[src/rtl/phys_reg_free_list_if.sv]
// Rename/retire port bundle for the physical register free list.
// The master side is rename (pop) plus ROB retirement (push); the slave side is the list itself.
interface phys_reg_free_list_if #(
    parameter int REG_FILE_ADDR_WIDTH = 7
);
    logic                           alloc_en;
    logic                           alloc_valid;
    logic [REG_FILE_ADDR_WIDTH-1:0] alloc_reg;
    logic                           free_en;
    logic [REG_FILE_ADDR_WIDTH-1:0] free_reg;
    logic [REG_FILE_ADDR_WIDTH:0]   free_count;
    logic                           empty;
    logic                           full;
    logic                           error;

    modport master (
        output alloc_en, free_en, free_reg,
        input  alloc_valid, alloc_reg, free_count, empty, full, error
    );

    modport slave (
        input  alloc_en, free_en, free_reg,
        output alloc_valid, alloc_reg, free_count, empty, full, error
    );
endinterface

[src/rtl/phys_reg_free_list.sv]
// Circular FIFO of free physical register numbers.
// Membership bits catch double frees; protocol violations raise a sticky error flag.
module phys_reg_free_list #(
    parameter int REG_FILE_ADDR_WIDTH = 7,
    parameter int ARCH_REGS           = 32
) (
    input  logic                clock,
    input  logic                reset,
    phys_reg_free_list_if.slave fl
);
    localparam int PHYS_REGS = 2 ** REG_FILE_ADDR_WIDTH;
    localparam int W         = REG_FILE_ADDR_WIDTH;

    logic [W-1:0]         entry [PHYS_REGS];
    logic [W-1:0]         head;
    logic [W-1:0]         tail;
    logic [W:0]           count;
    logic [PHYS_REGS-1:0] in_list;
    logic                 error_q;

    logic list_empty;
    logic list_full;
    logic do_pop;
    logic pop_err;
    logic push_req;
    logic do_push;
    logic dbl_free;
    logic ovf_free;

    assign list_empty = (count == '0);
    assign list_full  = (count == (W+1)'(PHYS_REGS - 1));

    assign fl.alloc_reg   = entry[head];
    assign fl.alloc_valid = !list_empty;
    assign fl.free_count  = count;
    assign fl.empty       = list_empty;
    assign fl.full        = list_full;
    assign fl.error       = error_q;

    assign do_pop   = fl.alloc_en && !list_empty;
    assign pop_err  = fl.alloc_en && list_empty;

    // Membership is checked against pre-edge state, so freeing the register
    // being popped this same cycle is treated as a double free.
    assign push_req = fl.free_en && (fl.free_reg != '0);
    assign dbl_free = push_req && in_list[fl.free_reg];
    assign ovf_free = push_req && !in_list[fl.free_reg] && list_full;
    assign do_push  = push_req && !in_list[fl.free_reg] && !list_full;

    always_ff @(posedge clock) begin
        if (reset) begin
            for (int i = 0; i < PHYS_REGS; i++) begin
                if (i < PHYS_REGS - ARCH_REGS)
                    entry[i] <= W'(i + ARCH_REGS);
                else
                    entry[i] <= '0;
                in_list[i] <= (i >= ARCH_REGS);
            end
            head    <= '0;
            tail    <= W'(PHYS_REGS - ARCH_REGS);
            count   <= (W+1)'(PHYS_REGS - ARCH_REGS);
            error_q <= 1'b0;
        end else begin
            if (do_pop) begin
                head                  <= head + 1'b1;
                in_list[fl.alloc_reg] <= 1'b0;
            end
            if (do_push) begin
                entry[tail]          <= fl.free_reg;
                tail                 <= tail + 1'b1;
                in_list[fl.free_reg] <= 1'b1;
            end
            case ({do_push, do_pop})
                2'b10:   count <= count + 1'b1;
                2'b01:   count <= count - 1'b1;
                default: count <= count;
            endcase
            if (pop_err || dbl_free || ovf_free)
                error_q <= 1'b1;
        end
    end
endmodule

[src/flat_wrapper.sv]
// flat-port wrapper written by rule: the top's interface ports become plain ports
module phys_reg_free_list_flat 
#(
    parameter int REG_FILE_ADDR_WIDTH = 7,
    parameter int ARCH_REGS           = 32
)
  (clock, reset, fl_alloc_en, fl_free_en, fl_free_reg, fl_alloc_valid, fl_alloc_reg, fl_free_count, fl_empty, fl_full, fl_error);
  phys_reg_free_list_if #(.REG_FILE_ADDR_WIDTH(REG_FILE_ADDR_WIDTH)) fl_i ();
  input  logic clock;
  input  logic reset;
  input wire logic [$bits(fl_i.alloc_en)-1:0] fl_alloc_en;
  input wire logic [$bits(fl_i.free_en)-1:0] fl_free_en;
  input wire logic [$bits(fl_i.free_reg)-1:0] fl_free_reg;
  output wire logic [$bits(fl_i.alloc_valid)-1:0] fl_alloc_valid;
  output wire logic [$bits(fl_i.alloc_reg)-1:0] fl_alloc_reg;
  output wire logic [$bits(fl_i.free_count)-1:0] fl_free_count;
  output wire logic [$bits(fl_i.empty)-1:0] fl_empty;
  output wire logic [$bits(fl_i.full)-1:0] fl_full;
  output wire logic [$bits(fl_i.error)-1:0] fl_error;
  assign fl_i.alloc_en = fl_alloc_en;
  assign fl_i.free_en = fl_free_en;
  assign fl_i.free_reg = fl_free_reg;
  assign fl_alloc_valid = fl_i.alloc_valid;
  assign fl_alloc_reg = fl_i.alloc_reg;
  assign fl_free_count = fl_i.free_count;
  assign fl_empty = fl_i.empty;
  assign fl_full = fl_i.full;
  assign fl_error = fl_i.error;
  phys_reg_free_list #(.REG_FILE_ADDR_WIDTH(REG_FILE_ADDR_WIDTH), .ARCH_REGS(ARCH_REGS)) u_core (.clock(clock), .reset(reset), .fl(fl_i));
endmodule
[config.mk]
export PLATFORM = asap7
export DESIGN_NAME = phys_reg_free_list_flat
export DESIGN_NICKNAME = d
export VERILOG_FILES = /design/src/rtl/phys_reg_free_list_if.sv /design/src/rtl/phys_reg_free_list.sv /design/src/flat_wrapper.sv
export SDC_FILE = /design/constraint.sdc
export NUM_CORES = 2
export LEC_CHECK = 0
export BUFFER_PORTS_ARGS = -buffer_cell BUFx2_ASAP7_75t_R
export CORE_AREA = 1 1 39 39.2
export CORNER = TC
export DETAILED_ROUTE_END_ITERATION = 10
export DIE_AREA = 0 0 40 40.2
export HOLD_SLACK_MARGIN = 10.0
export PLACE_DENSITY = 0.81
export RECOVER_POWER = 100
export SYNTH_ARGS = -nofsm -noshare
export SYNTH_HDL_FRONTEND = slang
export SYNTH_SLANG_ARGS = --single-unit
[constraint.sdc]
# times in ps, capacitances in fF
create_clock -name clock -period 600 [get_ports clock]
set_input_delay 60 -clock clock [delete_from_list [all_inputs] [get_ports clock]]
set_output_delay 60 -clock clock [all_outputs]
set_load 5 [all_outputs]
[asap7_excerpts/config.mk]
# Excerpt of asap7/config.mk
# A value set with ?= is a default, which the design's own settings replace.
export DONT_USE_CELLS          = *x1p*_ASAP7* *xp*_ASAP7*
export DONT_USE_CELLS          += SDF* ICG*
export IO_PLACER_H             ?= M4
export IO_PLACER_V             ?= M5
export MIN_ROUTING_LAYER       ?= M2
export MIN_CLK_ROUTING_LAYER   ?= M4
export MAX_ROUTING_LAYER       ?= M7
[asap7_excerpts/tech.lef]
# Excerpt of asap7/lef/asap7_tech_1x_201209.lef
LAYER M1
  TYPE ROUTING ;
  DIRECTION VERTICAL ;
  PITCH 0.036 ;
  WIDTH 0.018 ;
END M1
LAYER M2
  TYPE ROUTING ;
  DIRECTION HORIZONTAL ;
  WIDTH 0.018 ;
  PITCH 0.045 0.036 ;
END M2
LAYER M3
  TYPE ROUTING ;
  DIRECTION VERTICAL ;
  PITCH 0.036 ;
  WIDTH 0.018 ;
END M3
LAYER M4
  TYPE ROUTING ;
  DIRECTION HORIZONTAL ;
  PITCH 0.048 ;
  WIDTH 0.024 ;
END M4
LAYER M5
  TYPE ROUTING ;
  DIRECTION VERTICAL ;
  PITCH 0.048 ;
  WIDTH 0.024 ;
END M5
LAYER M6
  TYPE ROUTING ;
  DIRECTION HORIZONTAL ;
  PITCH 0.064 ;
  WIDTH 0.032 ;
END M6
LAYER M7
  TYPE ROUTING ;
  DIRECTION VERTICAL ;
  PITCH 0.064 ;
  WIDTH 0.032 ;
  TYPE ROUTING ;
  DIRECTION VERTICAL ;
END M7
# Excerpt of asap7/lef/asap7sc7p5t_28_R_1x_220121a.lef
SITE asap7sc7p5t
  CLASS CORE ;
  SIZE 0.054 BY 0.270 ;
END asap7sc7p5t
[asap7_excerpts/setRC.tcl]
# Excerpt of asap7/setRC.tcl
# kohm/um and fF/um, for estimates until the routed wires are extracted.
set_layer_rc -layer M2 -resistance 4.62311E-02 -capacitance 1.84542E-01
set_layer_rc -layer M3 -resistance 3.63251E-02 -capacitance 1.53955E-01
set_layer_rc -layer M4 -resistance 2.03083E-02 -capacitance 1.89434E-01
set_layer_rc -layer M5 -resistance 1.93005E-02 -capacitance 1.71593E-01
set_layer_rc -layer M6 -resistance 1.18619E-02 -capacitance 1.76146E-01
set_layer_rc -layer M7 -resistance 1.25311E-02 -capacitance 1.47030E-01
set_wire_rc -signal -resistance 3.23151E-02 -capacitance 1.73323E-01
set_wire_rc -clock -resistance 5.13971E-02 -capacitance 1.44549E-01
[asap7_excerpts/cells.lib]
/* Parts of the Liberty data used for synthesis and timing (excerpt, values as in the source).
   Cells: for some kinds of gate, the type with the most total area after synthesis. Some cells of
   the worst setup path after synthesis are included. Some of that path's arcs have their delay
   table, with only the index points near the path's slews and loads. Of an arc's conditions, only
   those that set its delay on the path are kept. All files have the units and conditions of the
   first. Everything else is left out. */
/* asap7/lib/NLDM/asap7sc7p5t_AO_RVT_TT_nldm_211120.lib.gz */
library (asap7sc7p5t_AO_RVT_TT_nldm_211120) {
  delay_model : table_lookup;
  capacitive_load_unit (1,ff);
  leakage_power_unit : "1pW";
  time_unit : "1ps";
  voltage_unit : "1V";
  nom_temperature : 25;
  nom_voltage : 0.7;
  operating_conditions (PVT_0P7V_25C) {
    process : 1;
    temperature : 25;
    voltage : 0.7;
  }
  lu_table_template (delay_template_7x7_x1) {
    variable_1 : input_net_transition;
    variable_2 : total_output_net_capacitance;
  }
  cell (AO21x1_ASAP7_75t_R) {
    area : 0.08748;
    leakage_power () {
      value : 121.333;
    }
    pin (Y) {
      direction : output;
      function : "(A1 * A2) + (B)";
      max_capacitance : 46.08;
    }
    pin (A1) {
      direction : input;
      capacitance : 0.556025;
    }
    pin (A2) {
      direction : input;
      capacitance : 0.57002;
    }
    pin (B) {
      direction : input;
      capacitance : 0.570737;
    }
  }
  cell (AOI221x1_ASAP7_75t_R) {
    area : 0.20412;
    pin (Y) {
      direction : output;
      function : "(!A1 * !B1 * !C) + (!A1 * !B2 * !C) + (!A2 * !B1 * !C) + (!A2 * !B2 * !C)";
      max_capacitance : 46.08;
      timing () {
        related_pin : "C";
        timing_sense : negative_unate;
        timing_type : combinational;
        when : "(A1 * !A2 * B1 * !B2)";
        cell_fall (delay_template_7x7_x1) {
          index_1 ("10, 20, 40");
          index_2 ("5.76, 11.52, 23.04");
          values ( \
            "37.2235, 65.2128, 121.203", \
            "40.6007, 68.7772, 124.693", \
            "47.5374, 75.7644, 131.77" \
          );
        }
      }
    }
    pin (A1) {
      direction : input;
      capacitance : 0.882277;
    }
    pin (A2) {
      direction : input;
      capacitance : 0.835462;
    }
    pin (B1) {
      direction : input;
      capacitance : 0.88196;
    }
    pin (B2) {
      direction : input;
      capacitance : 0.841105;
    }
    pin (C) {
      direction : input;
      capacitance : 0.869254;
    }
  }
}
/* asap7/lib/NLDM/asap7sc7p5t_INVBUF_RVT_TT_nldm_220122.lib.gz */
library (asap7sc7p5t_INVBUF_RVT_TT_nldm_211120) {
  lu_table_template (delay_template_7x7_x1) {
    variable_1 : input_net_transition;
    variable_2 : total_output_net_capacitance;
  }
  cell (BUFx6f_ASAP7_75t_R) {
    area : 0.1458;
    pin (Y) {
      direction : output;
      function : "A";
      max_capacitance : 184.32;
      timing () {
        related_pin : "A";
        timing_sense : positive_unate;
        timing_type : combinational;
        cell_fall (delay_template_7x7_x1) {
          index_1 ("10, 20, 40");
          index_2 ("2.88, 5.76, 11.52");
          values ( \
            "17.6858, 19.9362, 23.7036", \
            "21.2604, 23.4789, 27.2467", \
            "27.2737, 29.6023, 33.501" \
          );
        }
      }
    }
    pin (A) {
      direction : input;
      capacitance : 1.20287;
    }
  }
}
/* asap7/lib/NLDM/asap7sc7p5t_OA_RVT_TT_nldm_211120.lib.gz */
library (asap7sc7p5t_OA_RVT_TT_nldm_211120) {
  lu_table_template (delay_template_7x7_x1) {
    variable_1 : input_net_transition;
    variable_2 : total_output_net_capacitance;
  }
  cell (OA211x2_ASAP7_75t_R) {
    area : 0.11664;
    leakage_power () {
      value : 158.446;
    }
    pin (Y) {
      direction : output;
      function : "(A1 * B * C) + (A2 * B * C)";
      max_capacitance : 92.16;
    }
    pin (A1) {
      direction : input;
      capacitance : 0.488092;
    }
    pin (A2) {
      direction : input;
      capacitance : 0.516908;
    }
    pin (B) {
      direction : input;
      capacitance : 0.393812;
    }
    pin (C) {
      direction : input;
      capacitance : 0.404454;
    }
  }
  cell (OAI21x1_ASAP7_75t_R) {
    area : 0.11664;
    pin (Y) {
      direction : output;
      function : "(!A1 * !A2) + (!B)";
      max_capacitance : 46.08;
      timing () {
        related_pin : "A2";
        timing_sense : negative_unate;
        timing_type : combinational;
        cell_rise (delay_template_7x7_x1) {
          index_1 ("10, 20");
          index_2 ("0.72, 1.44");
          values ( \
            "11.6909, 14.5349", \
            "14.1583, 17.2087" \
          );
        }
      }
    }
    pin (A1) {
      direction : input;
      capacitance : 1.1124;
    }
    pin (A2) {
      direction : input;
      capacitance : 0.952497;
    }
    pin (B) {
      direction : input;
      capacitance : 1.25069;
    }
  }
}
/* asap7/lib/NLDM/asap7sc7p5t_SEQ_RVT_TT_nldm_220123.lib */
library (asap7sc7p5t_SEQ_RVT_TT_nldm_220123) {
  cell (DFFHQNx1_ASAP7_75t_R) {
    area : 0.2916;
    leakage_power () {
      value : 229.737;
    }
    pin (QN) {
      direction : output;
      function : "IQN";
      max_capacitance : 46.08;
    }
    pin (CLK) {
      direction : input;
      capacitance : 0.474736;
    }
    pin (D) {
      direction : input;
      capacitance : 0.558822;
    }
    ff (IQN,IQNN) {
      clocked_on : "CLK";
      next_state : "!D";
    }
  }
}
/* asap7/lib/NLDM/asap7sc7p5t_SIMPLE_RVT_TT_nldm_211120.lib.gz */
library (asap7sc7p5t_SIMPLE_RVT_TT_nldm_211120) {
  lu_table_template (delay_template_7x7_x1) {
    variable_1 : input_net_transition;
    variable_2 : total_output_net_capacitance;
  }
  cell (AND2x2_ASAP7_75t_R) {
    area : 0.08748;
    pin (Y) {
      direction : output;
      function : "(A * B)";
      max_capacitance : 92.16;
      timing () {
        related_pin : "B";
        timing_sense : positive_unate;
        timing_type : combinational;
        cell_rise (delay_template_7x7_x1) {
          index_1 ("20, 40");
          index_2 ("1.44, 2.88");
          values ( \
            "24.0901, 27.6689", \
            "29.1856, 32.8519" \
          );
        }
      }
    }
    pin (A) {
      direction : input;
      capacitance : 0.483326;
    }
    pin (B) {
      direction : input;
      capacitance : 0.526322;
    }
  }
  cell (AND3x1_ASAP7_75t_R) {
    area : 0.08748;
    leakage_power () {
      value : 100.76;
    }
    pin (Y) {
      direction : output;
      function : "(A * B * C)";
      max_capacitance : 46.08;
    }
    pin (A) {
      direction : input;
      capacitance : 0.589755;
    }
    pin (B) {
      direction : input;
      capacitance : 0.553015;
    }
    pin (C) {
      direction : input;
      capacitance : 0.55229;
    }
  }
  cell (NAND2x1_ASAP7_75t_R) {
    area : 0.08748;
    leakage_power () {
      value : 91.2355;
    }
    pin (Y) {
      direction : output;
      function : "(!A) + (!B)";
      max_capacitance : 46.08;
    }
    pin (A) {
      direction : input;
      capacitance : 0.990183;
    }
    pin (B) {
      direction : input;
      capacitance : 0.990331;
    }
  }
  cell (NAND2x2_ASAP7_75t_R) {
    area : 0.1458;
    pin (Y) {
      direction : output;
      function : "(!A) + (!B)";
      max_capacitance : 92.16;
      timing () {
        related_pin : "A";
        timing_sense : negative_unate;
        timing_type : combinational;
        cell_rise (delay_template_7x7_x1) {
          index_1 ("80, 160");
          index_2 ("5.76, 11.52, 23.04");
          values ( \
            "43.8463, 58.3173, 81.7271", \
            "60.3941, 80.5302, 110.895" \
          );
        }
      }
    }
    pin (A) {
      direction : input;
      capacitance : 1.92205;
    }
    pin (B) {
      direction : input;
      capacitance : 2.03952;
    }
  }
}
Word level (Yosys, flattened, before mapping) --
Memories as Yosys holds them, arrays and structs flattened. A register that Yosys moved wholly into a read port is not among the register bits. Index checks and enable logic that the tools add are counted.
Storage, ports and cells: flip-flop bits (word level) 151, bits in writable memories 896, output and inout bits 19, memories kept 1
Memories:
- u_core.entry | words 128, bits a word 7, rd ports 1, clocked after memory_dff 1, wr ports 128, RTL line phys_reg_free_list.sv:14 | logic [W-1:0] entry [PHYS_REGS];
Cells by class: add/subtract/negate cells 4, order comparisons 4, equality and inequality tests 3, mux-type cells 20, bitwise gates (word level) 3, reduce and logical (&&, ||, !) cells 18
Operator list (number):
- $mux 128 | 3
- $and 128x128->128 | 1
- $not 128->128 | 1
- $or 128x128->128 | 1
- $mux 7 | 4
- $lt 7x8->1 const B | 2
- $pmux 8 s2 | 1
- $add 7x1->7 const B | 2
- $demux 1 s7 | 2
- $ge 7x1->1 const B | 2
- $logic_and 1x1->1 | 9
- $mux 1 | 9
- $add 8x1->8 const B | 1
- $eq 8x7->1 const B | 1
- $logic_not 8->1 | 1
- $sub 8x1->8 const B | 1
- $bmux 1 s7 | 1
- $reduce_bool 7->1 | 1
- $reduce_or 7->1 | 1
- $logic_not 1->1 | 3
- $eq 2x1->1 const B | 1
- $eq 2x2->1 const B | 1
- $logic_or 1x1->1 | 2
- $reduce_bool 2->1 | 1

Logic depth before layout (Yosys ltp) --
depth after elaboration 10, depth in mapped cells 19, depth with buffers taken out 14

Worst setup path after synthesis --
Ideal clock, no wire load.
kind in2reg, start input fl_free_reg[0], end register u_core.count[6], in the netlist u_core.fl.free_count[6], library setup time 20.9 ps, arrival 571.3 ps, data required time 579.1 ps, setup slack 7.8 ps, stages on the path 17, buffers on the path 5, cell sequence BUFx3 > BUFx6f > BUFx3 > OR3x1 > OAI22x1 > OA31x2 > OA31x2 > AOI221x1 > NAND2x2 > BUFx3 > BUFx3 > AND2x2 > FAx1 > OR3x1 > OR5x1 > AND3x1 > OAI21x1
On the way: longest elaborated chain between the ends 7
Ends and longest elaborated chain:
- start, declared | RTL line flat_wrapper.sv:13 | input wire logic [$bits(fl_i.free_reg)-1:0] fl_free_reg;
- $bmux 1 s7 | RTL line phys_reg_free_list.sv:48 | assign do_push = push_req && !in_list[fl.free_reg] && !list_full;
- $mux 1 (not written as such) | RTL line phys_reg_free_list.sv:48
- $logic_not 1->1 | RTL line phys_reg_free_list.sv:48
- $logic_and 1x1->1 * (2 in series) | RTL line phys_reg_free_list.sv:48
- $eq 2x1->1 or $eq 2x2->1 (tied branches) | RTL line phys_reg_free_list.sv:73 | case ({do_push, do_pop})
- $pmux 8 s2 or $reduce_bool 2->1 (tied branches)
- end signal, assigned | RTL line phys_reg_free_list.sv:74 | 2'b10: count <= count + 1'b1;
- end signal, assigned | RTL line phys_reg_free_list.sv:75 | 2'b01: count <= count - 1'b1;
- end signal, assigned | RTL line phys_reg_free_list.sv:76 | default: count <= count;
- end, declared | RTL line phys_reg_free_list.sv:17 | logic [W:0] count;
Mark *: on every way between the ends. The rest lies on a longest branch, timed or not. The select of a mux whose other input is x is not followed. A chain may end at the register's enable or synchronous reset.

The excerpt's cells in the synthesized netlist --
Instances and area:
- DFFHQNx1 | number 1054, area 307.346 µm²
- AND3x1 | number 560, area 48.989 µm²
- AO21x1 | number 525, area 45.927 µm²
- OA211x2 | number 344, area 40.124 µm²
- NAND2x1 | number 400, area 34.992 µm²
- OAI21x1 | number 294, area 34.292 µm²
- AND2x2 | number 97, area 8.486 µm²
- AOI221x1 | number 14, area 2.858 µm²
- BUFx6f | number 11, area 1.604 µm²
- NAND2x2 | number 10, area 1.458 µm²
- other types (34) | number 2978, area 260.457 µm²
- all cells | number 6287, area 786.533 µm²

Slew, load and delay along the worst setup path after synthesis --
Ideal clock, no wire load.
Launch: kind in2reg, input arrival 60.0 ps
Arc by arc:
- BUFx3 | timing arc A to Y, edges fall to fall, slew at the input 0.0 ps, fanout 7, load capacitance 4.78 fF, cell delay 19.6 ps
- BUFx6f | timing arc A to Y, edges fall to fall, slew at the input 15.4 ps, fanout 10, load capacitance 7.23 fF, cell delay 22.8 ps
- BUFx3 | timing arc A to Y, edges fall to fall, slew at the input 13.0 ps, fanout 10, load capacitance 5.18 fF, cell delay 24.7 ps
- OR3x1 | timing arc B to Y, edges fall to fall, slew at the input 16.3 ps, fanout 3, load capacitance 3.41 fF, cell delay 41.5 ps
- OAI22x1 | timing arc A2 to Y, edges fall to rise, slew at the input 29.7 ps, fanout 1, load capacitance 0.87 fF, cell delay 17.5 ps
- OA31x2 | timing arc A2 to Y, edges rise to rise, slew at the input 24.0 ps, fanout 1, load capacitance 0.87 fF, cell delay 30.2 ps
- OA31x2 | timing arc A1 to Y, edges rise to rise, slew at the input 11.2 ps, fanout 1, load capacitance 0.87 fF, cell delay 27.9 ps
- AOI221x1 | timing arc C to Y, edges rise to fall, slew at the input 11.5 ps, fanout 8, load capacitance 6.07 fF, cell delay 39.2 ps
- NAND2x2 | timing arc A to Y, edges fall to rise, slew at the input 87.2 ps, fanout 10, load capacitance 6.24 fF, cell delay 46.6 ps
- BUFx3 | timing arc A to Y, edges rise to rise, slew at the input 51.8 ps, fanout 10, load capacitance 5.68 fF, cell delay 34.3 ps
- BUFx3 | timing arc A to Y, edges rise to rise, slew at the input 21.8 ps, fanout 10, load capacitance 5.85 fF, cell delay 27.6 ps
- AND2x2 | timing arc B to Y, edges rise to rise, slew at the input 21.4 ps, fanout 2, load capacitance 1.98 fF, cell delay 25.8 ps
- FAx1 | timing arc CI to CON, edges rise to fall, slew at the input 14.5 ps, fanout 5, load capacitance 2.79 fF, cell delay 29.4 ps
- OR3x1 | timing arc C to Y, edges fall to fall, slew at the input 56.1 ps, fanout 2, load capacitance 1.06 fF, cell delay 38.7 ps
- OR5x1 | timing arc E to Y, edges fall to fall, slew at the input 15.0 ps, fanout 2, load capacitance 1.50 fF, cell delay 52.3 ps
- AND3x1 | timing arc C to Y, edges fall to fall, slew at the input 22.3 ps, fanout 1, load capacitance 0.95 fF, cell delay 22.0 ps
- OAI21x1 | timing arc A2 to Y, edges fall to rise, slew at the input 10.7 ps, fanout 1, load capacitance 0.56 fF, cell delay 11.2 ps
End of the path: arrival 571.3 ps, data required time 579.1 ps, setup slack 7.8 ps

==> impl_results.md <==
* Status: finished with violations
* Failing checks: setup timing
* Die Height at 40.20 um
* Rows at 141
* Post-synth top area share at 0.3908
* Primary FF master, synth: DFFHQNx1
* Share of cells above drive strength 1 at 0.2294
* Core Util, Final at 0.5610
* Maxcap violations at 0
* Ports at 30
* Synth unique cells at 44
* CP Class: flop to flop
* Synth top area cells: DFFHQNx1, AND3x1, AO21x1
* Final min period at 607.3 ps
* DP HPWL at 12,680 um
* NumNets Final at 6,048
* Clock net sink count at 1,054
* Warnings from Yosys at 1
* CP max stage cell: BUFx2
* CP required at 693 ps
* Post-route DRC violation count at 0
* Initial Utilization at 0.5442
* Fraction of the cycle the final worst path needs at 1.012
* Compound-gate portion of the synthesized area at 0.2876
* Clock buffer depth at 3
* Wire length on M3 at 9990 um
* CTS buffer count at 56
* Slew Viols, Final at 0
* Vias at 60,338
* Syn nets at 6,299
* TritonCTS clock tree: built
* Hold_sp: fl_free_reg[5]
* Clock Skew at 14.79 ps
* Slew at the pin with the worst max-slew slack at 314.8 ps
* Slew margin rel. at 0.01616
* Layout Area Growth over Synthesis at 3.081%
* R2r startpoint: u_core.in_list[89]
* Antenna cell count at 0
* Adder-Cell Fraction of Synth Area at 0.0002595
* CP max FO at 38
* Setup violators final at 28
* Mean Syn Cell Area at 0.1251 sq um
* Vias per cell at 9.379
* IO Port Bufs at 29
* Vias in the first global route at 51,029
* Routability cong. at 0.6077
* Die width at 40 um
* Hold violation count in the final report at 0
* Crit-path cells: NAND2x1 -> OA211x2 -> AO21x1 -> OA21x2 -> OR4x1 -> AOI221x1 -> NAND2x1 -> BUFx2 -> BUFx2 -> OR4x1 -> BUFx4f -> OAI21x1 -> OA21x2
* CTS root buf: BUFx8
* FMAX at 1647 MHz
* Drt first-iter violations at 2,017
* Die area at 1608 sq um
* RSZ-0062 raised after global routing: true
* Worst-path clk slew at 21 ps
* Leakage at 0.8092 uW
* Gr ovfl total at 0
* Critical Path End Type: flop
* Cell area after layout at 810.8 sq um
* Most common cell after layout, fill and taps aside: DFFHQNx1
* Crit path launch type: flop
* Power per Cell Area at 5177 nW/um^2
* Largest family of logic cells by synthesized area: compound AO/OA/AOI/OAI gates
* Dpl cell area at 773.3 sq um
* Fillers at 6,837
* Clock Latency Late Sink at 116 ps
* Cell Area, Synth at 786.5 sq um
* Register bit total from synthesis at 1,054
* Core area at 1445 sq um
* Post-synth ARST share at 0
* Setup ws final at -7.343 ps
* H-tree levels at 2
* Worst path max stage delay at 83 ps
* CP startpoint: u_core.in_list[89]
* Crit path arrival time at 700 ps
* XOR/XNOR share of the synthesized area at 0.001631
* WL final at 20,850 um
* Mapped Cells at 6,287
* Drt first pass iters at 5
* WL per Instance at 3.242 um
* HP Class: input port to flop
* DRT M2 WL at 6518 um
* Antenna Violating Nets Remaining at 0
* GRT Overall Usage at 0.1468
* Max IR drop VDD at 4.485 mV
* Register area share after synthesis at 0.3908
* First-pass GRT wire length at 30,000 um
* Simple-gate share of the synthesized area at 0.2225
* M4 Wirelength at 3715 um
* Largest net degree at the start of global routing at 233
* Largest area contributor in the netlist: DFFHQNx1
* Commonest non-fill, non-tap cells in the layout: DFFHQNx1, INVx1, AND3x1
metrics by stage:
stage               setup TNS (ps)  hold slack [ps]  setup slack (ps)  instances  total power [uW]
global placement                 0            61.64             23.83       6250              2606
floorplan                        0            60.29             7.761       6287              2539
finish                      -103.4            17.45            -7.343       6433              4197
CTS                              0            10.31             2.637       6396              4163
global route                -68.71            12.68            -9.702       6433              4248
detailed placement               0            61.91             16.40       6250              2607
synthesized netlist by cell type, types with 106 or more instances:
| library cell | count |
|---|---|
| INVx1 | 700 |
| AND3x1 | 560 |
| BUFx2 | 462 |
| AOI21x1 | 213 |
| OR3x1 | 345 |
| NAND2x1 | 400 |
| AO221x1 | 147 |
| AO21x1 | 525 |
| OR2x2 | 106 |
| OR4x1 | 120 |
| OA211x2 | 344 |
| NOR2x1 | 168 |
| DFFHQNx1 | 1054 |
| OAI21x1 | 294 |
| OA21x2 | 361 |
per-layer routing:
metal	global-route usage	vias up	share of wire
M3	0.2957	5962	0.48
M2	0.3475	32554	0.31
M1	-	21272	-
M7	0	-	0
M6	0	0	0.00082
M4	0.04612	532	0.18
M5	0.02731	18	0.029
registers in the layout (all words and copies together) (netlist names), named ones only:
| signal | cells |
|---|---|
| u_core.entry | 896 |
| u_core.head | 7 |
| u_core.fl.free_count | 8 |
| u_core.fl.error | 1 |
| u_core.in_list | 128 |
| u_core.tail | 7 |
critical path: cells and delay by family (launching register included):
family	cells	cell delay [ps]
buffers and inverters	3	185
AOI/OAI and AO/OA	6	158
and+or+nand+nor	4	134
DFF	1	59
timing repair:
action | 4_1_cts | 5_1_grt
gates resized for setup | 66 | 48
hold buffers | 13 | 0
setup buffers | 22 | 27
endpoints found under the hold margin | 49 | 0
endpoints found under the setup margin | 7 | 7
cloned | 10 | 9
pin swaps | 13 | 30
path summary, 6_finish.rpt:
path	endpoint	slack (ps)	depth (start not counted)
hold reg to reg	u_core.entry[45][1]	63	2
setup / recovery	u_core.entry[118][4]	-7	13
hold / removal	u_core.entry[60][5]	17	3
setup reg to reg	u_core.entry[118][4]	-7	13
layout make-up:
| class | instances | area, sq um | share of cell area |
|---|---|---|---|
| inverters | 704 | 31.27 | 0.03857 |
| clock buffers | 92 | 24.39 | 0.03009 |
| well taps | 353 | 10.29 | 0.01270 |
| clock inverters | 10 | 1.050 | 0.001295 |
| multi-input cells | 3945 | 402.7 | 0.4967 |
| repair buffers | 275 | 33.62 | 0.04147 |
| flip-flops and latches | 1054 | 307.4 | 0.3792 |
power breakdown:
group / internal (uW) / total [uW] / leakage [uW] / switching, uW
Sequential: 2090 / 2090 / 0.227 / 8.16
Clock: 859 / 1610 / 0.0388 / 751
Combinational: 172 / 492 / 0.543 / 319
kinds of logic (layout without fill, tap and decap cells):
logic type	Yosys count	count (layout)
and+or+nand+nor	1921	1921
AOI/OAI and AO/OA	2015	2015
buffers and inverters	1288	1081
DFF	1054	1054
xor gates and xnor gates	8	8
adders and majority gates	1	1
(Power assumes the default switching activity.)
